This run uses the IHP SG13G2 PDK with a modified .lib file. The gates' delay, capacitance and power values were changed, so the results differ from those of the original IHP SG13G2. The other PDK files (.lef, .gds, wire RC) are unchanged.

==> src/rtl/addr_adder_arb_pkg.sv <==
// Shared types and constants for the address-adder arbiter.
package addr_arb_pkg;

    typedef enum logic {
        ST_IDLE = 1'b0,
        ST_RESP = 1'b1
    } state_t;

    localparam int REQ_FETCH  = 0;
    localparam int REQ_BRANCH = 1;
    localparam int REQ_LSU    = 2;

    // Increment with wrap at n, used for the round-robin pointer.
    function automatic int wrap_inc(input int v, input int n);
        return (v + 1 >= n) ? 0 : v + 1;
    endfunction

endpackage

==> src/rtl/addr_adder_arb_if.sv <==
// Request/response bundle between the requesters (master) and the shared adder (slave).
interface addr_adder_arb_if #(
    parameter int WIDTH = 32,
    parameter int NREQ  = 3,
    parameter int IDW   = 2
);
    logic                    flush;
    logic [NREQ-1:0]         req_valid;
    logic [NREQ*WIDTH-1:0]   req_a;
    logic [NREQ*WIDTH-1:0]   req_b;
    logic [NREQ-1:0]         req_ready;
    logic [NREQ-1:0]         rsp_valid;
    logic [WIDTH-1:0]        rsp_data;
    logic [IDW-1:0]          rsp_id;
    logic [NREQ-1:0]         rsp_ready;

    modport master (
        output flush, req_valid, req_a, req_b, rsp_ready,
        input  req_ready, rsp_valid, rsp_data, rsp_id
    );

    modport slave (
        input  flush, req_valid, req_a, req_b, rsp_ready,
        output req_ready, rsp_valid, rsp_data, rsp_id
    );
endinterface

==> src/rtl/addr_adder_arb_rr_pick.sv <==
// Combinational round-robin picker: first set request at or after i_ptr, wrapping.
// Zero latency; no state, no backpressure of its own.
module rr_pick #(
    parameter int NREQ = 3,
    parameter int IDW  = 2
) (
    input  logic [NREQ-1:0] i_req,
    input  logic [IDW-1:0]  i_ptr,
    output logic [NREQ-1:0] o_gnt,
    output logic [IDW-1:0]  o_idx
);

    function automatic int slot(input int k);
        return (int'(i_ptr) + k) % NREQ;
    endfunction

    // Scan from the farthest slot back to the pointer so the nearest hit wins.
    always_comb begin
        o_gnt = '0;
        o_idx = '0;
        for (int k = NREQ - 1; k >= 0; k--) begin
            if (i_req[slot(k)]) begin
                o_gnt          = '0;
                o_gnt[slot(k)] = 1'b1;
                o_idx          = IDW'(slot(k));
            end
        end
    end

endmodule

==> src/rtl/addr_adder_arb.sv <==
// Shares one WIDTH-bit adder among NREQ requesters, round-robin; ADDR_ARB_FETCH_PRIO_EN gives requester 0 fixed priority.
// Latency: sum registered, valid the cycle after the grant; one sum per cycle sustained.
// Backpressure: a held response blocks new grants until its owner asserts rsp_ready; flush drops it.
module addr_adder_arb
    import addr_arb_pkg::*;
#(
    parameter int WIDTH = 32,
    parameter int NREQ  = 3,
    parameter int IDW   = 2
) (
    input  logic              clk,
    input  logic              rst,
    addr_adder_arb_if.slave   bus
);

    state_t           r_state;
    state_t           w_state_nxt;
    logic [WIDTH-1:0] r_rsp_data;
    logic [IDW-1:0]   r_rsp_id;
    logic [IDW-1:0]   r_rr_ptr;

    logic [NREQ-1:0]  w_rr_req;
    logic [NREQ-1:0]  w_rr_gnt;
    logic [IDW-1:0]   w_rr_idx;
    logic [NREQ-1:0]  w_gnt_oh;
    logic [IDW-1:0]   w_gnt_idx;
    logic [NREQ-1:0]  w_rsp_vld;
    logic [WIDTH-1:0] w_op_a;
    logic [WIDTH-1:0] w_op_b;
    logic [WIDTH-1:0] w_sum;
    logic             w_own_rdy;
    logic             w_can_accept;
    logic             w_grant;
    logic             w_adv_ptr;

    rr_pick #(
        .NREQ (NREQ),
        .IDW  (IDW)
    ) u_rr_pick (
        .i_req (w_rr_req),
        .i_ptr (r_rr_ptr),
        .o_gnt (w_rr_gnt),
        .o_idx (w_rr_idx)
    );

`ifdef ADDR_ARB_FETCH_PRIO_EN
    localparam logic [NREQ-1:0] FETCH_MASK = NREQ'(1) << REQ_FETCH;

    // Fetch bypasses the rotation entirely, so its grants leave rr_ptr alone.
    assign w_rr_req  = bus.req_valid & ~FETCH_MASK;
    assign w_gnt_oh  = bus.req_valid[REQ_FETCH] ? FETCH_MASK : w_rr_gnt;
    assign w_gnt_idx = bus.req_valid[REQ_FETCH] ? IDW'(REQ_FETCH) : w_rr_idx;
    assign w_adv_ptr = w_grant && !bus.req_valid[REQ_FETCH];
`else
    assign w_rr_req  = bus.req_valid;
    assign w_gnt_oh  = w_rr_gnt;
    assign w_gnt_idx = w_rr_idx;
    assign w_adv_ptr = w_grant;
`endif

    always_comb begin
        w_rsp_vld = '0;
        for (int i = 0; i < NREQ; i++) begin
            w_rsp_vld[i] = (r_state == ST_RESP) && (r_rsp_id == IDW'(i));
        end
    end

    // Only the owner's rsp_ready matters; the others are masked by w_rsp_vld.
    assign w_own_rdy    = |(w_rsp_vld & bus.rsp_ready);
    assign w_can_accept = (r_state == ST_IDLE) || w_own_rdy;
    assign w_grant      = !rst && w_can_accept && !bus.flush && (|bus.req_valid);

    // Select operands first so a single adder serves every requester.
    always_comb begin
        w_op_a = '0;
        w_op_b = '0;
        for (int i = 0; i < NREQ; i++) begin
            if (w_gnt_oh[i]) begin
                w_op_a = w_op_a | bus.req_a[i*WIDTH +: WIDTH];
                w_op_b = w_op_b | bus.req_b[i*WIDTH +: WIDTH];
            end
        end
    end

    assign w_sum = w_op_a + w_op_b;

    always_ff @(posedge clk or posedge rst) begin
        if (rst) begin
            r_state <= ST_IDLE;
        end else begin
            r_state <= w_state_nxt;
        end
    end

    always_comb begin
        w_state_nxt = r_state;
        if (bus.flush) begin
            w_state_nxt = ST_IDLE;
        end else if (w_grant) begin
            w_state_nxt = ST_RESP;
        end else if (w_own_rdy) begin
            w_state_nxt = ST_IDLE;
        end
    end

    always_ff @(posedge clk or posedge rst) begin
        if (rst) begin
            r_rsp_data <= '0;
            r_rsp_id   <= '0;
            r_rr_ptr   <= '0;
        end else begin
            if (w_grant) begin
                r_rsp_data <= w_sum;
                r_rsp_id   <= w_gnt_idx;
            end
            if (w_adv_ptr) begin
                r_rr_ptr <= IDW'(wrap_inc(int'(w_gnt_idx), NREQ));
            end
        end
    end

    assign bus.req_ready = w_grant ? w_gnt_oh : '0;
    assign bus.rsp_valid = w_rsp_vld;
    assign bus.rsp_data  = r_rsp_data;
    assign bus.rsp_id    = r_rsp_id;

endmodule

==> src/flat_wrapper.sv <==
// flat-port wrapper written by rule: the top's interface ports become plain ports
module addr_adder_arb_flat import addr_arb_pkg::*;
#(
    parameter int WIDTH = 32,
    parameter int NREQ  = 3,
    parameter int IDW   = 2
)
  (clk, rst, bus_flush, bus_req_valid, bus_req_a, bus_req_b, bus_rsp_ready, bus_req_ready, bus_rsp_valid, bus_rsp_data, bus_rsp_id);
  addr_adder_arb_if #(.WIDTH(WIDTH), .NREQ(NREQ), .IDW(IDW)) bus_i ();
  input  logic clk;
  input  logic rst;
  input wire logic [$bits(bus_i.flush)-1:0] bus_flush;
  input wire logic [$bits(bus_i.req_valid)-1:0] bus_req_valid;
  input wire logic [$bits(bus_i.req_a)-1:0] bus_req_a;
  input wire logic [$bits(bus_i.req_b)-1:0] bus_req_b;
  input wire logic [$bits(bus_i.rsp_ready)-1:0] bus_rsp_ready;
  output wire logic [$bits(bus_i.req_ready)-1:0] bus_req_ready;
  output wire logic [$bits(bus_i.rsp_valid)-1:0] bus_rsp_valid;
  output wire logic [$bits(bus_i.rsp_data)-1:0] bus_rsp_data;
  output wire logic [$bits(bus_i.rsp_id)-1:0] bus_rsp_id;
  assign bus_i.flush = bus_flush;
  assign bus_i.req_valid = bus_req_valid;
  assign bus_i.req_a = bus_req_a;
  assign bus_i.req_b = bus_req_b;
  assign bus_i.rsp_ready = bus_rsp_ready;
  assign bus_req_ready = bus_i.req_ready;
  assign bus_rsp_valid = bus_i.rsp_valid;
  assign bus_rsp_data = bus_i.rsp_data;
  assign bus_rsp_id = bus_i.rsp_id;
  addr_adder_arb #(.WIDTH(WIDTH), .NREQ(NREQ), .IDW(IDW)) u_core (.clk(clk), .rst(rst), .bus(bus_i));
endmodule
==> config.mk <==
export PLATFORM = ihp-sg13g2
export DESIGN_NAME = addr_adder_arb_flat
export DESIGN_NICKNAME = d
export VERILOG_FILES = /design/src/rtl/addr_adder_arb_pkg.sv /design/src/rtl/addr_adder_arb_if.sv /design/src/rtl/addr_adder_arb_rr_pick.sv /design/src/rtl/addr_adder_arb.sv /design/src/flat_wrapper.sv
export SDC_FILE = /design/constraint.sdc
export NUM_CORES = 1
export LEC_CHECK = 0
export ABC_AREA = 1
export BUFFER_PORTS_ARGS = -buffer_cell sg13g2_buf_2
export CORE_MARGIN = 30
export CORE_UTILIZATION = 27
export DETAILED_ROUTE_END_ITERATION = 16
export GPL_TIMING_DRIVEN = 0
export LIB_FILES = /design/modified/sg13g2_stdcell_typ_1p20V_25C.lib
export PLACE_DENSITY = 0.49
export SYNTH_ARGS = -nofsm -noshare
export SYNTH_HDL_FRONTEND = slang
export SYNTH_SLANG_ARGS = --single-unit
==> constraint.sdc <==
create_clock -name clk -period 4.6 [get_ports clk]
set_clock_uncertainty 0.1 [all_clocks]
set_input_delay 0 -clock clk [delete_from_list [all_inputs] [get_ports clk]]
set_output_delay 0 -clock clk [all_outputs]
set_load 0.02 [all_outputs]
==> ihp-sg13g2_excerpts/config.mk <==
# Excerpt of ihp-sg13g2/config.mk
# The design's config.mk overrides what is set with ?=.
export DONT_USE_CELLS += \
sg13g2_lgcp_1 \
sg13g2_sighold \
sg13g2_slgcp_1 \
sg13g2_dfrbp_2
export IO_PLACER_V ?= Metal2
export IO_PLACER_H ?= Metal3
export MIN_ROUTING_LAYER    ?= Metal2
export MAX_ROUTING_LAYER    ?= Metal5
==> ihp-sg13g2_excerpts/tech.lef <==
# Excerpt of ihp-sg13g2/lef/sg13g2_tech.lef
LAYER Metal1
  TYPE ROUTING ;
  DIRECTION HORIZONTAL ;
  PITCH 0.42 ;
  WIDTH 0.16 ;
END Metal1
LAYER Metal2
  TYPE ROUTING ;
  DIRECTION VERTICAL ;
  PITCH 0.48 ;
  WIDTH 0.20 ;
END Metal2
LAYER Metal3
  TYPE ROUTING ;
  DIRECTION HORIZONTAL ;
  PITCH 0.42 ;
  WIDTH 0.20 ;
END Metal3
LAYER Metal4
  TYPE ROUTING ;
  DIRECTION VERTICAL ;
  PITCH 0.48 ;
  WIDTH 0.20 ;
END Metal4
LAYER Metal5
  TYPE ROUTING ;
  DIRECTION HORIZONTAL ;
  PITCH 0.42 ;
  WIDTH 0.20 ;
END Metal5
# Excerpt of ihp-sg13g2/lef/sg13g2_stdcell.lef
SITE CoreSite
  CLASS CORE ;
  SIZE 0.48 BY 3.78 ;
END CoreSite
==> ihp-sg13g2_excerpts/setRC.tcl <==
# Excerpt of ihp-sg13g2/setRC.tcl
# Resistance in kohm and capacitance in pF, per um of wire. Final timing uses extracted values instead.
set_layer_rc -layer Metal2 -resistance 2.53519E-03 -capacitance 1.69121E-04
set_layer_rc -layer Metal3 -resistance 1.54329E-03 -capacitance 1.82832E-04
set_layer_rc -layer Metal4 -resistance 6.31424E-04 -capacitance 1.66454E-04
set_layer_rc -layer Metal5 -resistance 6.84051E-04 -capacitance 8.57431E-05
set_wire_rc -signal -resistance 2.07259E-03 -capacitance 1.73072E-04
set_wire_rc -clock -resistance 2.48603E-03 -capacitance 1.44812E-04
==> ihp-sg13g2_excerpts/modified/cells.lib <==
/* modified .lib (not the original values) */
/* An excerpt, not the whole library; the values are the modified ones that the flow read. It holds,
   for a selection of cell families, the type with the most instances after synthesis of the first
   run. It also covers part of the worst setup path after layout of the first run. Delay tables are
   given for some arcs of that path, cut to the rows and columns near its slews and loads. Where
   several tables fit an arc's edges, the slowest sets its delay; tables that set no delay on this
   path are left out. Further tables are examples, with their first few index points only. Other
   cells, attributes and tables are omitted. */
/* /design/modified/sg13g2_stdcell_typ_1p20V_25C.lib (modified) */
library (sg13g2_stdcell_typ_1p20V_25C) {
  delay_model : table_lookup;
  capacitive_load_unit (1,pf);
  leakage_power_unit : "1pW";
  time_unit : "1ns";
  voltage_unit : "1V";
  nom_voltage : 1.2;
  power_lut_template (POWER_7x7ds1) {
    variable_1 : input_transition_time;
    variable_2 : total_output_net_capacitance;
  }
  lu_table_template (TIMING_DELAY_7x7ds1) {
    variable_1 : input_net_transition;
    variable_2 : total_output_net_capacitance;
  }
  power_lut_template (passive_POWER_7x1ds1) {
    variable_1 : input_transition_time;
  }
  cell (sg13g2_a21oi_1) {
    area : 9.072;
    cell_leakage_power : 88.1473;
    pin (Y) {
      direction : "output";
      function : "!((A1*A2)+B1)";
      timing () {
        related_pin : "A1";
        timing_sense : negative_unate;
        timing_type : combinational;
        cell_fall (TIMING_DELAY_7x7ds1) {
          index_1 ("0.0186, 0.0966, 0.174");
          index_2 ("0.001, 0.0234, 0.039");
          values ( \
            "0.037118, 0.12622, 0.186405", \
            "0.0645146, 0.16571, 0.226438", \
            "0.0816543, 0.200442, 0.264548" \
          );
        }
      }
      internal_power () {
        related_pin : "B1";
        rise_power (POWER_7x7ds1) {
          index_1 ("0.0186, 0.0966, 0.174");
          index_2 ("0.001, 0.0234, 0.039");
          values ( \
            "0.00200635, 0.00240666, 0.00236973", \
            "0.00195317, 0.00218401, 0.00222698", \
            "0.00209094, 0.00211552, 0.00216876" \
          );
        }
      }
    }
    pin (A1) {
      direction : "input";
      capacitance : 0.00430991;
      rise_capacitance : 0.00426987;
      fall_capacitance : 0.00434995;
    }
    pin (A2) {
      direction : "input";
      capacitance : 0.00436077;
      rise_capacitance : 0.00442702;
      fall_capacitance : 0.00429452;
    }
    pin (B1) {
      direction : "input";
      capacitance : 0.00411595;
      rise_capacitance : 0.00421678;
      fall_capacitance : 0.00401514;
    }
  }
  cell (sg13g2_and2_1) {
    area : 9.072;
    cell_leakage_power : 78.4377;
    pin (X) {
      direction : "output";
      function : "(A*B)";
      timing () {
        related_pin : "A";
        timing_sense : positive_unate;
        timing_type : combinational;
        cell_fall (TIMING_DELAY_7x7ds1) {
          index_1 ("0.0186, 0.0966, 0.174");
          index_2 ("0.001, 0.0234, 0.039");
          values ( \
            "0.0529977, 0.10556, 0.138389", \
            "0.0845412, 0.138414, 0.171375", \
            "0.104202, 0.159581, 0.192737" \
          );
        }
      }
    }
    pin (A) {
      direction : "input";
      capacitance : 0.00350873;
      rise_capacitance : 0.00351123;
      fall_capacitance : 0.00350622;
    }
    pin (B) {
      direction : "input";
      capacitance : 0.00349985;
      rise_capacitance : 0.00357351;
      fall_capacitance : 0.00342618;
    }
  }
  cell (sg13g2_buf_1) {
    area : 7.2576;
    cell_leakage_power : 86.0473;
    pin (X) {
      direction : "output";
      function : "A";
    }
    pin (A) {
      direction : "input";
      capacitance : 0.00337245;
      rise_capacitance : 0.00341617;
      fall_capacitance : 0.00332873;
    }
  }
  cell (sg13g2_buf_8) {
    area : 23.5872;
    pin (X) {
      direction : "output";
      function : "A";
      timing () {
        related_pin : "A";
        timing_sense : positive_unate;
        timing_type : combinational;
        cell_rise (TIMING_DELAY_7x7ds1) {
          index_1 ("0.0186, 0.0966, 0.174");
          index_2 ("0.001, 0.1872");
          values ( \
            "0.0659271, 0.151879", \
            "0.110541, 0.19788", \
            "0.139566, 0.229222" \
          );
        }
      }
    }
    pin (A) {
      direction : "input";
      capacitance : 0.012763;
      rise_capacitance : 0.0129762;
      fall_capacitance : 0.0125499;
    }
  }
  cell (sg13g2_dfrbpq_1) {
    area : 48.9888;
    cell_leakage_power : 362.466;
    pin (Q) {
      direction : "output";
      function : "IQ";
    }
    pin (CLK) {
      direction : "input";
      capacitance : 0.00415452;
      rise_capacitance : 0.00445403;
      fall_capacitance : 0.0038051;
      internal_power () {
        rise_power (passive_POWER_7x1ds1) {
          index_1 ("0.0186, 0.0966, 0.174");
          values ( \
            "0.0086165, 0.00831519, 0.00833578" \
          );
        }
      }
    }
    pin (D) {
      direction : "input";
      capacitance : 0.00212943;
      rise_capacitance : 0.00211429;
      fall_capacitance : 0.00214458;
    }
    pin (RESET_B) {
      direction : "input";
      capacitance : 0.00762999;
      rise_capacitance : 0.00764488;
      fall_capacitance : 0.00761757;
    }
    ff (IQ,IQN) {
      clear : "RESET_B'";
      clocked_on : "CLK";
      next_state : "D";
    }
  }
  cell (sg13g2_dfrbpq_2) {
    area : 50.8032;
    pin (Q) {
      direction : "output";
      function : "IQ";
      timing () {
        related_pin : "CLK";
        timing_sense : non_unate;
        timing_type : rising_edge;
        cell_fall (TIMING_DELAY_7x7ds1) {
          index_1 ("0.0186, 0.0966");
          index_2 ("0.0468, 0.078, 0.1296");
          values ( \
            "0.270419, 0.311789, 0.379493", \
            "0.314675, 0.35609, 0.423723" \
          );
        }
      }
    }
    pin (CLK) {
      direction : "input";
      capacitance : 0.00416859;
      rise_capacitance : 0.0044686;
      fall_capacitance : 0.00381857;
    }
    pin (D) {
      direction : "input";
      capacitance : 0.00213492;
      rise_capacitance : 0.00211999;
      fall_capacitance : 0.00214986;
    }
    pin (RESET_B) {
      direction : "input";
      capacitance : 0.00769608;
      rise_capacitance : 0.00771162;
      fall_capacitance : 0.00768314;
    }
    ff (IQ,IQN) {
      clear : "RESET_B'";
      clocked_on : "CLK";
      next_state : "D";
    }
  }
  cell (sg13g2_inv_1) {
    area : 5.4432;
    cell_leakage_power : 44.7323;
    pin (Y) {
      direction : "output";
      function : "!(A)";
    }
    pin (A) {
      direction : "input";
      capacitance : 0.00312552;
      rise_capacitance : 0.00318193;
      fall_capacitance : 0.00306912;
    }
  }
  cell (sg13g2_inv_8) {
    area : 18.144;
    pin (Y) {
      direction : "output";
      function : "!(A)";
      timing () {
        related_pin : "A";
        timing_sense : negative_unate;
        timing_type : combinational;
        cell_rise (TIMING_DELAY_7x7ds1) {
          index_1 ("0.0966, 0.174");
          index_2 ("0.001, 0.1872");
          values ( \
            "0.0468774, 0.198143", \
            "0.0571011, 0.250634" \
          );
        }
      }
    }
    pin (A) {
      direction : "input";
      capacitance : 0.0244713;
      rise_capacitance : 0.0249088;
      fall_capacitance : 0.0240337;
    }
  }
  cell (sg13g2_nand2_1) {
    area : 7.2576;
    cell_leakage_power : 63.3716;
    pin (Y) {
      direction : "output";
      function : "!(A*B)";
      internal_power () {
        related_pin : "B";
        rise_power (POWER_7x7ds1) {
          index_1 ("0.0186, 0.0966, 0.174");
          index_2 ("0.001, 0.0234");
          values ( \
            "0.00193733, 0.00208386", \
            "0.00178582, 0.00194866", \
            "0.00190137, 0.00188742" \
          );
        }
      }
    }
    pin (A) {
      direction : "input";
      capacitance : 0.00288593;
      rise_capacitance : 0.00292764;
      fall_capacitance : 0.00284422;
    }
    pin (B) {
      direction : "input";
      capacitance : 0.00297812;
      rise_capacitance : 0.00309603;
      fall_capacitance : 0.0028602;
    }
  }
  cell (sg13g2_nand2_2) {
    area : 10.8864;
    pin (Y) {
      direction : "output";
      function : "!(A*B)";
      timing () {
        related_pin : "B";
        timing_sense : negative_unate;
        timing_type : combinational;
        cell_fall (TIMING_DELAY_7x7ds1) {
          index_1 ("0.0186, 0.0966, 0.174");
          index_2 ("0.001, 0.0468");
          values ( \
            "0.0439371, 0.174472", \
            "0.0751357, 0.2229", \
            "0.0926515, 0.264231" \
          );
        }
      }
    }
    pin (A) {
      direction : "input";
      capacitance : 0.00559162;
      rise_capacitance : 0.00568422;
      fall_capacitance : 0.00549903;
    }
    pin (B) {
      direction : "input";
      capacitance : 0.00571313;
      rise_capacitance : 0.00595231;
      fall_capacitance : 0.00547395;
    }
  }
  cell (sg13g2_nor2_1) {
    area : 7.2576;
    cell_leakage_power : 59.7049;
    pin (Y) {
      direction : "output";
      function : "!(A+B)";
    }
    pin (A) {
      direction : "input";
      capacitance : 0.0040441;
      rise_capacitance : 0.0040062;
      fall_capacitance : 0.00408201;
    }
    pin (B) {
      direction : "input";
      capacitance : 0.00388235;
      rise_capacitance : 0.00398038;
      fall_capacitance : 0.0037843;
    }
  }
  cell (sg13g2_nor2b_1) {
    area : 9.072;
    pin (Y) {
      direction : "output";
      function : "!(A+!B_N)";
      timing () {
        related_pin : "B_N";
        timing_sense : positive_unate;
        timing_type : combinational;
        cell_fall (TIMING_DELAY_7x7ds1) {
          index_1 ("0.0966, 0.174, 0.3294");
          index_2 ("0.001, 0.0234");
          values ( \
            "0.132946, 0.212393", \
            "0.162798, 0.243657", \
            "0.204186, 0.288827" \
          );
        }
      }
    }
    pin (A) {
      direction : "input";
      capacitance : 0.00388823;
      rise_capacitance : 0.00398652;
      fall_capacitance : 0.00378994;
    }
    pin (B_N) {
      direction : "input";
      capacitance : 0.00301369;
      rise_capacitance : 0.00305385;
      fall_capacitance : 0.00297353;
    }
  }
  cell (sg13g2_o21ai_1) {
    area : 9.072;
    cell_leakage_power : 140.57;
    pin (Y) {
      direction : "output";
      function : "!((A1+A2)*B1)";
      timing () {
        related_pin : "A1";
        timing_sense : negative_unate;
        timing_type : combinational;
        cell_rise (TIMING_DELAY_7x7ds1) {
          index_1 ("0.0186, 0.0966, 0.174");
          index_2 ("0.001, 0.0234, 0.039");
          values ( \
            "0.113631, 0.380166, 0.562673", \
            "0.162092, 0.435254, 0.618242", \
            "0.193603, 0.4824, 0.666058" \
          );
        }
      }
    }
    pin (A1) {
      direction : "input";
      capacitance : 0.00374242;
      rise_capacitance : 0.00384524;
      fall_capacitance : 0.0036396;
    }
    pin (A2) {
      direction : "input";
      capacitance : 0.00370807;
      rise_capacitance : 0.00391557;
      fall_capacitance : 0.00350056;
    }
    pin (B1) {
      direction : "input";
      capacitance : 0.00356269;
      rise_capacitance : 0.00366258;
      fall_capacitance : 0.0034628;
    }
  }
  cell (sg13g2_xnor2_1) {
    area : 14.5152;
    cell_leakage_power : 200.61;
    pin (Y) {
      direction : "output";
      function : "!(A^B)";
      timing () {
        related_pin : "B";
        timing_sense : positive_unate;
        timing_type : combinational;
        when : "A";
        cell_rise (TIMING_DELAY_7x7ds1) {
          index_1 ("0.0186, 0.0966, 0.174");
          index_2 ("0.001, 0.0234");
          values ( \
            "0.0782827, 0.15513", \
            "0.115381, 0.193961", \
            "0.139931, 0.21954" \
          );
        }
      }
    }
    pin (A) {
      direction : "input";
      capacitance : 0.00657749;
      rise_capacitance : 0.00661633;
      fall_capacitance : 0.00653866;
    }
    pin (B) {
      direction : "input";
      capacitance : 0.00595332;
      rise_capacitance : 0.00597824;
      fall_capacitance : 0.0059284;
    }
  }
}
The following results are with the modified .lib, not the original.
; ---- Word level (Yosys, flattened, before mapping)
; Index checks and enable logic that the tools add are counted.
[word_totals]
regBits = 37
word_cells = 74
[op_classes]
add_sub_neg = 4
div = 3
order_cmp = 7
eq_ne = 2
mux = 32
bitwise_logic = 6
n_reduce_logical = 16
[op_table]
columns = op, count
row1 = $mux W32, 6
row2 = $or A32 B32 Y32, 4
row3 = $ge A32 B1 Y1 const B, 3
row4 = $lt A32 B4 Y1 const B, 3
row5 = $mod A32 B3 Y32 const B, 2
row6 = $add A32 B32 Y32, 1
row7 = $mod A3 B3 Y32 const B, 1
row8 = $mux W1, 12
row9 = $mux W3, 4
row10 = $logic_and A1 B1 Y1, 9
row11 = $mux W2, 4
row12 = $add A2 B1 Y3 const B, 2
row13 = $bmux W1 S2, 3
row14 = $demux W1 S2, 3
row15 = $reduce_or A3 Y1, 2
row16 = $add A2 B2 Y3 const B, 1
row17 = $and A3 B3 Y3, 1
row18 = $ge A3 B2 Y1 const B, 1
row19 = $reduce_bool A3 Y1, 1
row20 = $eq A2 B1 Y1 const B, 1
row21 = $eq A2 B2 Y1 const B, 1
row22 = $logic_not A1 Y1, 2
row23 = $logic_not A2 Y1, 1
row24 = $logic_or A1 B1 Y1, 1
row25 = $not A1 Y1, 1

; ---- Logic depth before layout (Yosys ltp)
; Gate-level depths: netlist of the first run.
[depth]
depth_word = 15
ltp_mapped = 41
depth_no_buf = 41

; ---- Modules after synthesis
; Synthesis of the first run repeated with hierarchy kept, for this count alone.
[unflattened]
hier_cells = 635
hier_area_um2 = 7446.3
[modules_own_cells]
columns = mod, n_inst, cells_each, area_per_inst_um2
row1 = addr_adder_arb, 1, 616, 7292.1
row2 = rr_pick, 1, 19, 154.2

; ---- Worst setup path after synthesis of the first run
; No wires, ideal clock.
[synth_path]
path_kind = reg-to-reg
startpoint = register u_core.r_rr_ptr[1]
endpoint = register u_core.r_rsp_data[31], in the netlist u_core.bus.rsp_data[31]
t_arrival_ns = 3.564
slack_ns = 0.789
stages_incl_launch_ff = 41
path_cell_list = dfrbpq_1 -> inv_8 -> nand3_1 -> and2_2 -> nand3_1 -> nand2_2 -> buf_8 -> nand2_1 -> nand2_1 -> and2_2 -> a21oi_2 -> a21oi_2 -> nand2_2 -> a21oi_1 -> nand2_1 -> a21oi_2 -> nand2_2 -> nand2_2 -> (+5 left out) -> nand2_2 -> nand2_1 -> nand2_2 -> nand2_2 -> nand2_2 -> nand2_1 -> nand2_2 -> nand2_2 -> nand2_2 -> nand2_1 -> nand2_2 -> nand2_2 -> nand2_2 -> nand2_1 -> nand2_2 -> a21oi_2 -> xnor2_1 -> a21oi_1
[synth_via]
elab_chain_cells = 15
[synth_rtl]
columns = item, line_no
row1 = start: declaration, addr_adder_arb.sv:20  ; logic [IDW-1:0] r_rr_ptr;
row2 = start signal: assignment, addr_adder_arb.sv:117  ; r_rr_ptr <= IDW'(wrap_inc(int'(w_gnt_idx), NREQ));
row3 = $add A2 B2 Y3, addr_adder_arb_rr_pick.sv:14  ; return (int'(i_ptr) + k) % NREQ;
row4 = $mod A32 B3 Y32, addr_adder_arb_rr_pick.sv:14
row5 = $ge A32 B1 Y1 (implied by the code) or $lt A32 B4 Y1 (tied branches), addr_adder_arb_rr_pick.sv:24  ; o_gnt[slot(k)] = 1'b1;
row6 = $logic_and A1 B1 Y1 (implied by the code), addr_adder_arb_rr_pick.sv:24
row7 = $mux W1 (implied by the code), addr_adder_arb_rr_pick.sv:24
row8 = $demux W1 S2, addr_adder_arb_rr_pick.sv:24
row9 = $mux W3 (2 in series), addr_adder_arb_rr_pick.sv:22  ; if (i_req[slot(k)]) begin
row10 = $mux W3 *, addr_adder_arb_rr_pick.sv:22
row11 = $mux W32, addr_adder_arb.sv:78  ; if (w_gnt_oh[i]) begin
row12 = "$or A32 B32 Y32, on equally long branches", "addr_adder_arb.sv:79, addr_adder_arb.sv:80"
row13 = $mux W32, addr_adder_arb.sv:78
row14 = "$or A32 B32 Y32, on equally long branches", "addr_adder_arb.sv:79, addr_adder_arb.sv:80"
row15 = $mux W32, addr_adder_arb.sv:78
row16 = $add A32 B32 Y32 *, addr_adder_arb.sv:85  ; assign w_sum = w_op_a + w_op_b;
row17 = end signal: assignment, addr_adder_arb.sv:113  ; r_rsp_data <= w_sum;
row18 = end: declaration, addr_adder_arb.sv:18  ; logic [WIDTH-1:0] r_rsp_data;
; Mark *: on every way between the ends. The rest lies on a longest branch, timed or not. The select of a mux whose other input is x is not followed.
; A chain may end at the register's enable or synchronous reset.

; ---- Final worst setup path of the first run
; Same ends and word-level chain as after synthesis.

; ---- Cells and area after synthesis of the first run, for the excerpt's cell types
[synth_cell_usage]
columns = cell_type, count, area_um2
row1 = nand2_1, 151, 1095.9
row2 = nor2_1, 70, 508.0
row3 = a21oi_1, 63, 571.5
row4 = nand2_2, 57, 620.5
row5 = inv_1, 53, 288.5
row6 = dfrbpq_1, 36, 1763.6
row7 = xnor2_1, 26, 377.4
row8 = nor2b_1, 21, 190.5
row9 = o21ai_1, 21, 190.5
row10 = and2_1, 20, 181.4
row11 = buf_1, 13, 94.3
row12 = buf_8, 9, 212.3
row13 = inv_8, 2, 36.3
row14 = types not in the excerpt (17), 120, 1349.1
row15 = total, 662, 7480.0

; ---- Slew, load and delay along the final worst setup path of the first run
; With extracted wires. A load is pins plus wire; the timer also models wire resistance, so a delay can differ from the table's value at that load.
[layout_path_start]
path_kind = reg-to-reg
launch_clock_arrival_ns = 0.2351
[layout_arcs]
columns = cell_type, pins, edge_in_out, wire_delay_in_ns, in_slew_ns, fanout, load_pF, arc_delay_ns
row1 = dfrbpq_2, CLK -> Q, rise -> fall, 0.0000, 0.0355, 7, 0.0518, 0.2864
row2 = inv_8, A -> Y, fall -> rise, 0.0003, 0.1040, 4, 0.0194, 0.0632
row3 = nand2_2, A -> Y, rise -> fall, 0.0000, 0.0495, 3, 0.0196, 0.1048
row4 = inv_2, A -> Y, fall -> rise, 0.0003, 0.0954, 1, 0.0072, 0.0717
row5 = nand2_2, A -> Y, rise -> fall, 0.0001, 0.0553, 1, 0.0061, 0.0654
row6 = nand2_2, A -> Y, fall -> rise, 0.0000, 0.0522, 1, 0.0066, 0.0494
row7 = nand2_2, B -> Y, rise -> fall, 0.0000, 0.0659, 5, 0.0253, 0.1375
row8 = nand2_2, B -> Y, fall -> rise, 0.0004, 0.1146, 7, 0.0438, 0.1770
row9 = buf_8, A -> X, rise -> rise, 0.0010, 0.1520, 3, 0.0199, 0.1403
row10 = buf_4, A -> X, rise -> rise, 0.0001, 0.0348, 8, 0.0560, 0.1463
row11 = buf_8, A -> X, rise -> rise, 0.0014, 0.0833, 3, 0.0190, 0.1113
row12 = buf_2, A -> X, rise -> rise, 0.0002, 0.0303, 8, 0.0430, 0.1484
row13 = (+8 left out), -, -, -, -, -, -, -
row14 = nand2_1, A -> Y, rise -> fall, 0.0001, 0.2706, 3, 0.0151, 0.2320
row15 = nor2b_1, B_N -> Y, fall -> fall, 0.0001, 0.1862, 3, 0.0177, 0.2263
row16 = and2_1, A -> X, fall -> fall, 0.0002, 0.1393, 1, 0.0031, 0.1005
row17 = nand2_1, B -> Y, fall -> rise, 0.0000, 0.0232, 1, 0.0064, 0.0570
row18 = nand2_2, A -> Y, rise -> fall, 0.0001, 0.0568, 2, 0.0137, 0.0899
row19 = nand2_2, A -> Y, fall -> rise, 0.0002, 0.0741, 1, 0.0066, 0.0573
row20 = nand2_2, A -> Y, rise -> fall, 0.0001, 0.0441, 2, 0.0158, 0.0905
row21 = nand2_2, A -> Y, fall -> rise, 0.0003, 0.0790, 1, 0.0071, 0.0604
row22 = nand2_2, A -> Y, rise -> fall, 0.0001, 0.0466, 2, 0.0177, 0.0976
row23 = a21oi_2, A1 -> Y, fall -> rise, 0.0002, 0.0866, 1, 0.0093, 0.0845
row24 = xnor2_1, B -> Y, rise -> rise, 0.0001, 0.0664, 1, 0.0062, 0.1193
row25 = a21oi_1, A1 -> Y, rise -> fall, 0.0000, 0.1024, 1, 0.0031, 0.0756
[layout_path_end]
t_arrival_ns = 4.2521
required_time_ns = 4.5964
slack_ns = 0.3443

The following results are with the modified .lib, not the original.
==> impl_metrics.toml, run 1 <==
[outcome]
outcome = "completed"

[grt]
grt_antenna_before_repair = 0
grt.overflow.total = 0
global_route_wire_length_before_repair_um = 36930
pin_count_of_the_biggest_net_entering_global_routing = 9
first_global_vias = 5312
grt_usage_pct = 6.475

[floorplan]
die_x_um = 226.5
dieArea_mm2 = 0.05128
floorplan.io_pins = 241
die_height_um = 226.5
nWellTaps = 0
core_region_area_mm2 = 0.02699
rows = 43
initial_core_util_pct = 27.71

[final_layout]
final_layout_size_suffix_gt1_share_pct = 39.77
antenna_fix_cells = 0
final_cell_count_no_fill = 973
count_of_fill_cells_added_during_filler_insertion = 1888
areaGrowthSynthToFinish_pct = 41.11
nNetsFinal = 1172

[setup_path]
critPathMaxStageDelay_ns = 0.29
critPathArrivalTime_ns = 4.25
critical_path.endpoint_type = "register"
critPathMaxFanout = 8
reg2reg_setup_slack_ns = 0.34
crit_path_frequent_cell = "nand2_2"
critPathKind = "reg2reg"
worstReg2RegEnd = "u_core.bus.rsp_data[31]"
worstReg2RegStart = "u_core.r_rr_ptr[1]"
critical_path_required_ns = 4.60
rr_worst_depth = 31
cpMaxStageDelayCell = "dfrbpq_2"
sort_of_element_at_the_start_of_the_critical_path = "register"

[synth]
synthCells = 662
yosys.cell_types.count = 30
synth_area_leaders = "dfrbpq_1, nand2_1, nand2_2, a21oi_1, nor2_1"
synth_top_cell_by_area = "dfrbpq_1"
post_synth_top_area_share_pct = 23.58
mappedNetlistArea_mm2 = 0.007481
yosys_warnings = 1
syn_nets = 863
synth_sequential_area_ratio_pct = 23.58
post_synth.cell_area_avg_um2 = 11.30
synth_seq_cells = 36

[sta]
report.final.hold_viol_count = 0
achievable-frequency_mhz = 235.0
min_period_ns = 4.256
timing_worst_slew_pin_value_ns = 0.3852
fin_tns_setup_ns = 0
final.period_utilization_pct = 92.52
finalMaxSlewViolations = 0
rsz0062_at_grt = "true"
finalSetupViolations = 0
fanout_violations = 0
max_slew_margin_pct = 84.64

[clocking]
clkTransAtPathRegs_ns = 0.04
insertion_delay_ns = 0.24
clock-sinks = 36
h-tree-depth = 3
clk_root_buffer_cell = "buf_8"
total_clock_buffers_created_by_cts = 9
cts_tree = "built"
ctsLongestPathBuffers = 2

[power_and_ir_drop]
p_clk_share_pct = 8.1
powerDensity_mw_per_mm2 = 320.0
sw_pwr_uw = 1624
power_leakage_uw = 0.7282
design_power_total_uw = 3378
pwr-share-comb_pct = 75.5
cellInternalPower_uw = 1753
netSwitchingFraction_pct = 48.08
power_frac_seq_pct = 16.3
peakVddDrop_uv = 9916

[drt]
route.antenna.remaining_nets = 0
vias_per_instance = 4.984
dr.pass1.iters = 4
detailroute.via_count = 4849
detail_route.iter0.violations = 125
finalWirelength_um = 25700
dr_drc_count = 0
wl_per_cell_um = 26.41

[flow_run]
max_cap_violations = 0

[place]
placer_congestion_estimate = 0.5788
dpl.cell_count = 934
dp_hpwl_um = 22890
io_buffers = 240

[hold_path]
worst_hold_path.endpoint = "u_core.bus.rsp_data[0]"
min_path_type = "in2reg"
worstHoldStart = "bus_req_a[64]"
holdPathStages = 5
[worst max path at each step]
stage,start,endpoint,slack [ns],depth (start not counted)
3_5_place_dp,u_core.r_rr_ptr[1],u_core.bus.rsp_data[30],-0.70,37
2_1_floorplan,u_core.r_rr_ptr[1],u_core.bus.rsp_data[31],0.79,40
5_1_grt,u_core.r_rr_ptr[1],u_core.bus.rsp_data[30],-0.04,41
4_1_cts,u_core.r_rr_ptr[1],u_core.bus.rsp_data[30],0.01,37
6_report,u_core.r_rr_ptr[1],u_core.bus.rsp_data[31],0.34,31
3_3_place_gp,u_core.r_rr_ptr[1],u_core.bus.rsp_data[31],0.26,37
[what timing repair did]
action / 4_1_cts / 5_1_grt
pin swaps: 5 / 27
hold buffers: 2 / 0
gates cloned: 0 / 0
setup buffers: 6 / 18
hold endpoints to repair: 1 / 0
setup endpoints to repair: 11 / 6
resized for setup: 24 / 28
[metrics by stage]
step	area [um^2]	setup slack [ns]	hold WS [ns]	util, %
final	10560	0.3443	0.03403	39.10
after global routing	10560	-0.04416	0.06042	39.10
after CTS	10280	0.009741	0.02363	38.07
after detailed placement	9890	-0.6994	0.1332	36.64
after global placement	9658	0.2596	0.1314	35.78
after floorplan	7481	0.7886	0.03257	-
[synth_stat cells (all sizes together)]
master / instances
nand2: 208
a21oi: 74
nor2: 73
inv: 59
nand3: 46
dfrbpq: 36
buf: 28
xnor2: 26
nor2b: 23
and2: 22
a22oi: 21
o21ai: 21
nand2b: 10
xor2: 7
nor3: 4
a21o: 3
and3: 1
[registers in the layout (all words and copies together) (netlist names)]
register             count
u_core.bus.rsp_data     32
u_core.bus.rsp_id        1
u_core.r_rr_ptr          2
u_core.r_state           1
[cell usage in the layout, fill, tap and decap left out, types with 15 or more instances in the layout]
master / count
nor2_1: 67
buf_2: 251
nand2_1: 146
nand2_2: 62
o21ai_1: 21
a22oi_1: 21
buf_1: 51
and2_1: 20
buf_8: 23
nor2b_1: 15
inv_1: 52
a21oi_1: 63
xnor2_1: 26
nand3_1: 46
dfrbpq_1: 34
[kinds of logic (layout without fill, tap and decap cells)]
logic type,count (synthesis),after routing,synth area share (%)
simple gates,387,387,43.37
compound gates,119,119,15.88
buf+inv,87,398,10.77
flops,36,36,23.58
xor+xnor,33,33,6.404
[metal layers]
layer / up-vias / GRT usage (%) / routed length (um)
Metal5: - / 0 / 0
Metal4: 0 / 0 / 123
Metal3: 18 / 10.82 / 11620
Metal2: 2066 / 15.55 / 13960
Metal1: 2765 / - / -
[cell type report]
cell class / count / area (um^2) / area share [%]
plain buffers: 28 / 460.9 / 4.366
multi-input cells: 539 / 4968 / 47.06
clock buffers: 13 / 248.6 / 2.355
repair buffers: 298 / 2749 / 26.04
flip-flops and latches: 36 / 1767 / 16.74
inverters: 59 / 362.9 / 3.438
[power by group through the flow]
stage	registers (uW)	clock network (uW)	logic [uW]
floorplan	617	0	1760
global route	563	294	2820
finish	551	275	2550
CTS	554	281	2470
global placement	553	0	2350
detailed placement	554	0	2420
[critical path: cells and delay by family (launching register included)]
kind	cells	cell delay, ns
xor+xnor	1	0.12
compound gates	4	0.37
buf+inv	12	1.69
flops	1	0.29
simple gates	14	1.56
Power figures use the tool's default switching activity.
==> inputs of run 2 (changes only) <==
--- a/config.mk
+++ b/config.mk
@@ -15,4 +15,5 @@
 export PLACE_DENSITY = 0.49
 export SYNTH_ARGS = -nofsm -noshare
 export SYNTH_HDL_FRONTEND = slang
+export SYNTH_HIERARCHICAL = 1
 export SYNTH_SLANG_ARGS = --single-unit
The following results are with the modified .lib, not the original.
==> run 2 against run 1 <==
Compared with the run above: utilization shrank 0.83 points; hold slack lost 0.0097 ns; power shrank 35%; worst setup slack gained 0.057 ns; largest cell class unchanged.
==> impl_metrics.toml, run 2 <==
[outcome]
outcome = "completed"

[setup_path]
sort_of_element_at_the_start_of_the_critical_path = "register"
reg2reg_setup_slack_ns = 0.40
crit_path_frequent_cell = "nand2_2"
critPathKind = "reg2reg"
critPathMaxStageDelay_ns = 0.30
critPathMaxFanout = 8
critPathArrivalTime_ns = 4.20
critical_path_required_ns = 4.60
critical_path.endpoint_type = "register"
cpMaxStageDelayCell = "dfrbpq_1"

[synth]
synth_commonest_cells = "nand2_1, nor2_1, inv_1, a21oi_1, and2_1"
synth_top_cell_by_area = "dfrbpq_1"
ys_dominant_reg_cell = "dfrbpq_1"
yosys.cell_types.count = 32
yosys_warnings = 5
synthCells = 635
post-synth-top-count-cell = "nand2_1"
synth_sequential_area_ratio_pct = 24.34
syn_nets = 836
synth_seq_cells = 37
post_synth_top_area_share_pct = 24.34
synth_area_leaders = "dfrbpq_1, nand2_1, nor2_1, a221oi_1, nand2_2"
post_synth.cell_area_avg_um2 = 11.73
mappedNetlistArea_mm2 = 0.007446

[clocking]
h-tree-depth = 3
ctsLongestPathBuffers = 2
total_clock_buffers_created_by_cts = 9
clk_root_buffer_cell = "buf_8"
cts_tree = "built"
insertion_delay_ns = 0.24
clock-sinks = 37
clkTransAtPathRegs_ns = 0.04

[drt]
detail_route.iter0.violations = 143
dr.pass1.iters = 4
route.antenna.remaining_nets = 0
finalWirelength_um = 24980
dr_drc_count = 0
vias_per_instance = 5.126
wl_per_cell_um = 26.91
detailroute.via_count = 4757

[final_layout]
antenna_fix_cells = 0
count_of_fill_cells_added_during_filler_insertion = 1842
fin_util_pct = 38.27
flip_flop_count_of_the_largest_register_after_layout = 32
nNetsFinal = 1128
final_layout_size_suffix_gt1_share_pct = 40.30
layout_commonest_cell = "buf_2"
areaGrowthSynthToFinish_pct = 38.35
commonest_non_fill_non_tap_cells_in_the_layout = "buf_2, nand2_1, nor2_1, inv_1, nand2_2"

[grt]
grt.overflow.total = 0
grt_antenna_before_repair = 0
pin_count_of_the_biggest_net_entering_global_routing = 9
grt_usage_pct = 6.420
first_global_vias = 5236
global_route_wire_length_before_repair_um = 36750

[sta]
timing_worst_slew_pin_value_ns = 0.3883
fanout_violations = 0
finalSetupViolations = 0
min_period_ns = 4.198
achievable-frequency_mhz = 238.2
final.period_utilization_pct = 91.27
finalMaxSlewViolations = 0
postLayoutSetupSlackWorst_ns = 0.4017
report.final.hold_viol_count = 0
max_slew_margin_pct = 84.51
rsz0062_at_grt = "false"

[floorplan]
core_region_area_mm2 = 0.02692
rows = 43
die_height_um = 226.1
dieArea_mm2 = 0.05111
floorplan.io_pins = 241
initial_core_util_pct = 27.66
die_x_um = 226.1
nWellTaps = 0

[power_and_ir_drop]
power_leakage_uw = 0.7349
p_clk_share_pct = 12.6
sw_pwr_uw = 973.5
netSwitchingFraction_pct = 44.14
power_frac_seq_pct = 24.8
peakVddDrop_uv = 4214
cellInternalPower_uw = 1231
pwr-share-comb_pct = 62.7
powerDensity_mw_per_mm2 = 214.1

[place]
placer_congestion_estimate = 0.5747
io_buffers = 240
placement.setup.worst_slack_ns = -0.4698
dp_hpwl_um = 22100

[hold_path]
min_path_type = "in2reg"

[flow_run]
max_cap_violations = 0
run 2: changes by cell type after synthesis, moves of 21 or more:
cell      previous run  this run
nand2_2             57        36
a22oi_1             21         0
nand3_1             46        22
and2_1              20        42
a221oi_1             0        35
a21oi_1             63        42
run 2: layout make-up:
| type | count | area, um^2 | share of cell area [%] |
|---|---|---|---|
| Multi-Input combinational cell | 510 | 4890 | 47.46 |
| Timing Repair Buffer | 281 | 2549 | 24.74 |
| Sequential cell | 37 | 1813 | 17.59 |
| Buffer | 31 | 482.6 | 4.685 |
| Inverter | 57 | 328.4 | 3.188 |
| Clock buffer | 12 | 239.5 | 2.325 |
run 2: logic make-up after synthesis:
group | share of synthesized area [%]
xor+xnor | 6.043
simple gates | 41.79
flops | 24.34
compound gates | 17.06
buf+inv | 10.77
run 2: metrics by stage:
stage                     hold WS (ns)  instances  total power [uW]  TNS [ns]  cell area (um^2)
after floorplan                0.03215        635              1507         0              7446
after global placement          0.1679        875              1889         0              9624
after detailed placement        0.1457        909              1915    -2.231              9870
after CTS                     0.008058        922              2208         0             10160
after global routing           0.02141        928              2393         0             10300
final                          0.02437        928              2206         0             10300
run 2: routing by layer:
metal	share of wire (%)	up-vias	GRT usage, %	wire length [um]
Metal2	56	2064	16.09	14000
Metal5	0	-	0	0
Metal4	0.78	0	0	196
Metal1	-	2667	-	-
Metal3	43	26	10.22	10780
run 2: worst paths after layout:
kind	startpoint	end	depth (start not counted)
worst max-delay path	u_core/r_rr_ptr[1]	u_core/bus.rsp_data[31]	34
worst min-delay path	bus_rsp_ready[2]	u_core/r_state	4
worst max register to register	u_core/r_rr_ptr[1]	u_core/bus.rsp_data[31]	34
worst min register to register	u_core/bus.rsp_data[0]	u_core/bus.rsp_data[0]	1
max in group asynchronous	rst	u_core/bus.rsp_data[12]	5
min in group asynchronous	rst	u_core/r_rr_ptr[0]	3
run 2: power groups by stage:
stage	logic (uW)	registers, uW	clock network, uW
after floorplan	892	615	0
after global placement	1340	550	0
after detailed placement	1370	550	0
after CTS	1370	548	285
after global routing	1530	558	300
final	1380	546	277
run 2: timing repair:
item / 4_1_cts / 5_1_grt
hold endpoints to repair: 1 / 0
cloned: 0 / 0
gates resized for setup: 15 / 30
pin swaps: 0 / 7
setup buffers: 0 / 6
endpoints found under the setup margin: 8 / 8
hold buffers: 1 / 0
run 2: worst max-delay path: cells and delay by family (launching register included):
family / cells / cell delay [ns]
AO/OA/AOI/OAI: 4 / 0.44
XOR/XNOR: 1 / 0.12
buffers and inverters: 9 / 1.20
flip-flops: 1 / 0.30
AND/OR/NAND/NOR: 20 / 1.87
==> inputs of run 3 (changes only) <==
--- a/config.mk
+++ b/config.mk
@@ -7,8 +7,10 @@
 export LEC_CHECK = 0
 export ABC_AREA = 1
 export BUFFER_PORTS_ARGS = -buffer_cell sg13g2_buf_2
+export CORE_ASPECT_RATIO = 1.5
 export CORE_MARGIN = 30
 export CORE_UTILIZATION = 27
+export CTS_CLUSTER_DIAMETER = 40
 export DETAILED_ROUTE_END_ITERATION = 16
 export GPL_TIMING_DRIVEN = 0
 export LIB_FILES = /design/modified/sg13g2_stdcell_typ_1p20V_25C.lib
The following results are with the modified .lib, not the original.
==> run 3 against run 2 <==
Compared with the run above: critical path depth up 4; first-iteration DRC count up 39%; worst setup slack worse by 0.021 ns; clock-buffer cell count unchanged; cell count up 0.11%; routed wire length down 3.2%; maximum frequency down 0.51%; power down 0.98%; die area up 0.80%; cell area about the same; critical path type unchanged; highest routed layer is now Metal5.
==> impl_metrics.toml, run 3 (synthesis gave the netlist of run 2 again) <==
[power_and_ir_drop]
design_power_total_uw = 2184
power_leakage_uw = 0.7347
peakVddDrop_uv = 3379
powerDensity_mw_per_mm2 = 211.8

[clocking]
clock-sinks = 37
ctsLongestPathBuffers = 2
cts_tree = "built"
h-tree-depth = 3
insertion_delay_ns = 0.24
clkTransAtPathRegs_ns = 0.04
clk_root_buffer_cell = "buf_8"
total_clock_buffers_created_by_cts = 9

[sta]
fanout_violations = 0
timing_worst_slew_pin_value_ns = 0.3669
finalMaxSlewViolations = 0
achievable-frequency_mhz = 237.0
min_period_ns = 4.220
finalSetupViolations = 0
final.period_utilization_pct = 91.73
max_slew_margin_pct = 85.37
report.final.hold_viol_count = 0
finalHoldWorstSlack_ns = 0.1955
rsz0062_at_grt = "false"

[hold_path]
worstHoldStart = "bus_req_a[32]"
min_path_type = "in2reg"
worst_hold_path.endpoint = "u_core/bus.rsp_data[0]"
holdPathStages = 6

[final_layout]
layout_commonest_cell = "buf_2"
multiInputGateArea_mm2 = 0.004866
count_of_fill_cells_added_during_filler_insertion = 1887
commonest_non_fill_non_tap_cells_in_the_layout = "buf_2, nand2_1, nor2_1, inv_1, a21oi_1"
nNetsFinal = 1129
antenna_fix_cells = 0
flip_flop_count_of_the_largest_register_after_layout = 32
areaGrowthSynthToFinish_pct = 38.47
final_layout_size_suffix_gt1_share_pct = 39.94
area.sequential_mm2 = 0.001814

[setup_path]
crit_path_frequent_cell = "nand2_2"
critPathMaxFanout = 8
critPathMaxStageDelay_ns = 0.25
worstReg2RegStart = "u_core/r_rr_ptr[0]"
critPathKind = "reg2reg"
rr_worst_depth = 38
reg2reg_setup_slack_ns = 0.38
worstReg2RegEnd = "u_core/bus.rsp_data[31]"
critPathArrivalTime_ns = 4.21
setup.worst_path.start = "u_core/r_rr_ptr[0]"
critical_path.endpoint_type = "register"
critical_path_required_ns = 4.59
sort_of_element_at_the_start_of_the_critical_path = "register"
cpMaxStageDelayCell = "dfrbpq_1"

[drt]
finalWirelength_um = 24180
dr.pass1.iters = 4
detailroute.via_count = 4734
metal2Wirelength_um = 13080
detail_route.iter0.violations = 199
vias_per_instance = 5.096
dr_drc_count = 0
wl_per_cell_um = 26.03
route.antenna.remaining_nets = 0
wl_metal3_um = 10880
metal4RoutedLength_um = 212

[grt]
global_route_wire_length_before_repair_um = 34710
first_global_vias = 4995
grt.overflow.total = 0
pin_count_of_the_biggest_net_entering_global_routing = 9
grt_antenna_before_repair = 0
grt_usage_pct = 6.080

[place]
io_buffers = 240
dp_hpwl_um = 21560
placer_congestion_estimate = 0.5731

[floorplan]
core_region_area_mm2 = 0.02702
rows = 53
die_height_um = 263.4
initial_core_util_pct = 27.56
floorplan.io_pins = 241
die_x_um = 195.6
dieArea_mm2 = 0.05152
nWellTaps = 0

[outcome]
outcome = "completed"

[flow_run]
max_cap_violations = 0
-- run 3: final cells by class --
cell class / instances / share of cell area (%)
clock buffer: 12 / 2.323
multi-input combinational: 510 / 47.19
timing repair buffer: 282 / 25.04
buffer: 31 / 4.663
inverter: 57 / 3.185
sequential: 37 / 17.60
-- run 3: metrics by stage --
| stage | setup TNS [ns] | utilization, % | instances | instance area (um^2) | worst slack, ns |
|---|---|---|---|---|---|
| 2_1_floorplan | 0 | - | 635 | 7446 | 1.003 |
| 3_3_place_gp | 0 | 35.61 | 875 | 9624 | 0.5696 |
| 3_5_place_dp | -1.588 | 36.50 | 908 | 9863 | -0.5068 |
| 4_1_cts | 0 | 37.66 | 922 | 10180 | 0.05029 |
| 5_1_grt | 0 | 38.16 | 929 | 10310 | 0.002613 |
| 6_report | 0 | 38.16 | 929 | 10310 | 0.3803 |
-- run 3: worst max path at each step --
stage	to	slack, ns
floorplan	u_core/bus.rsp_data[26]	1.00
detailed placement	u_core/bus.rsp_data[31]	-0.51
finish	u_core/bus.rsp_data[31]	0.38
CTS	u_core/bus.rsp_data[31]	0.05
global route	u_core/bus.rsp_data[31]	0.003
global placement	u_core/bus.rsp_data[26]	0.57
-- run 3: critical path: cells and delay by family (launching register included) --
kind	cells	cell delay (ns)
AOI/OAI and AO/OA	4	0.39
and+or+nand+nor	25	2.18
xor gates and xnor gates	1	0.15
buffers and inverters	8	1.02
DFF	1	0.25
-- run 3: where the power goes --
part           internal [uW]  switching (uW)
Combinational            592             775
Clock                    154             117
Sequential               486            59.2
Total                   1230             951
-- run 3: routing by layer --
metal | track usage (%) | vias up | part of all wire, %
Metal1 | - | 2672 | -
Metal2 | 14.89 | 2039 | 54
Metal3 | 9.964 | 21 | 45
Metal4 | 0 | 2 | 0.88
Metal5 | 0 | - | 0.0083
-- run 3: repair_timing --
item                       4_1_cts  5_1_grt
hold endpoints to repair         1        0
setup buffers                    0        7
setup endpoints to repair        7        7
pin swaps                        0        7
hold buffers                     2        0
gates resized for setup         19       25
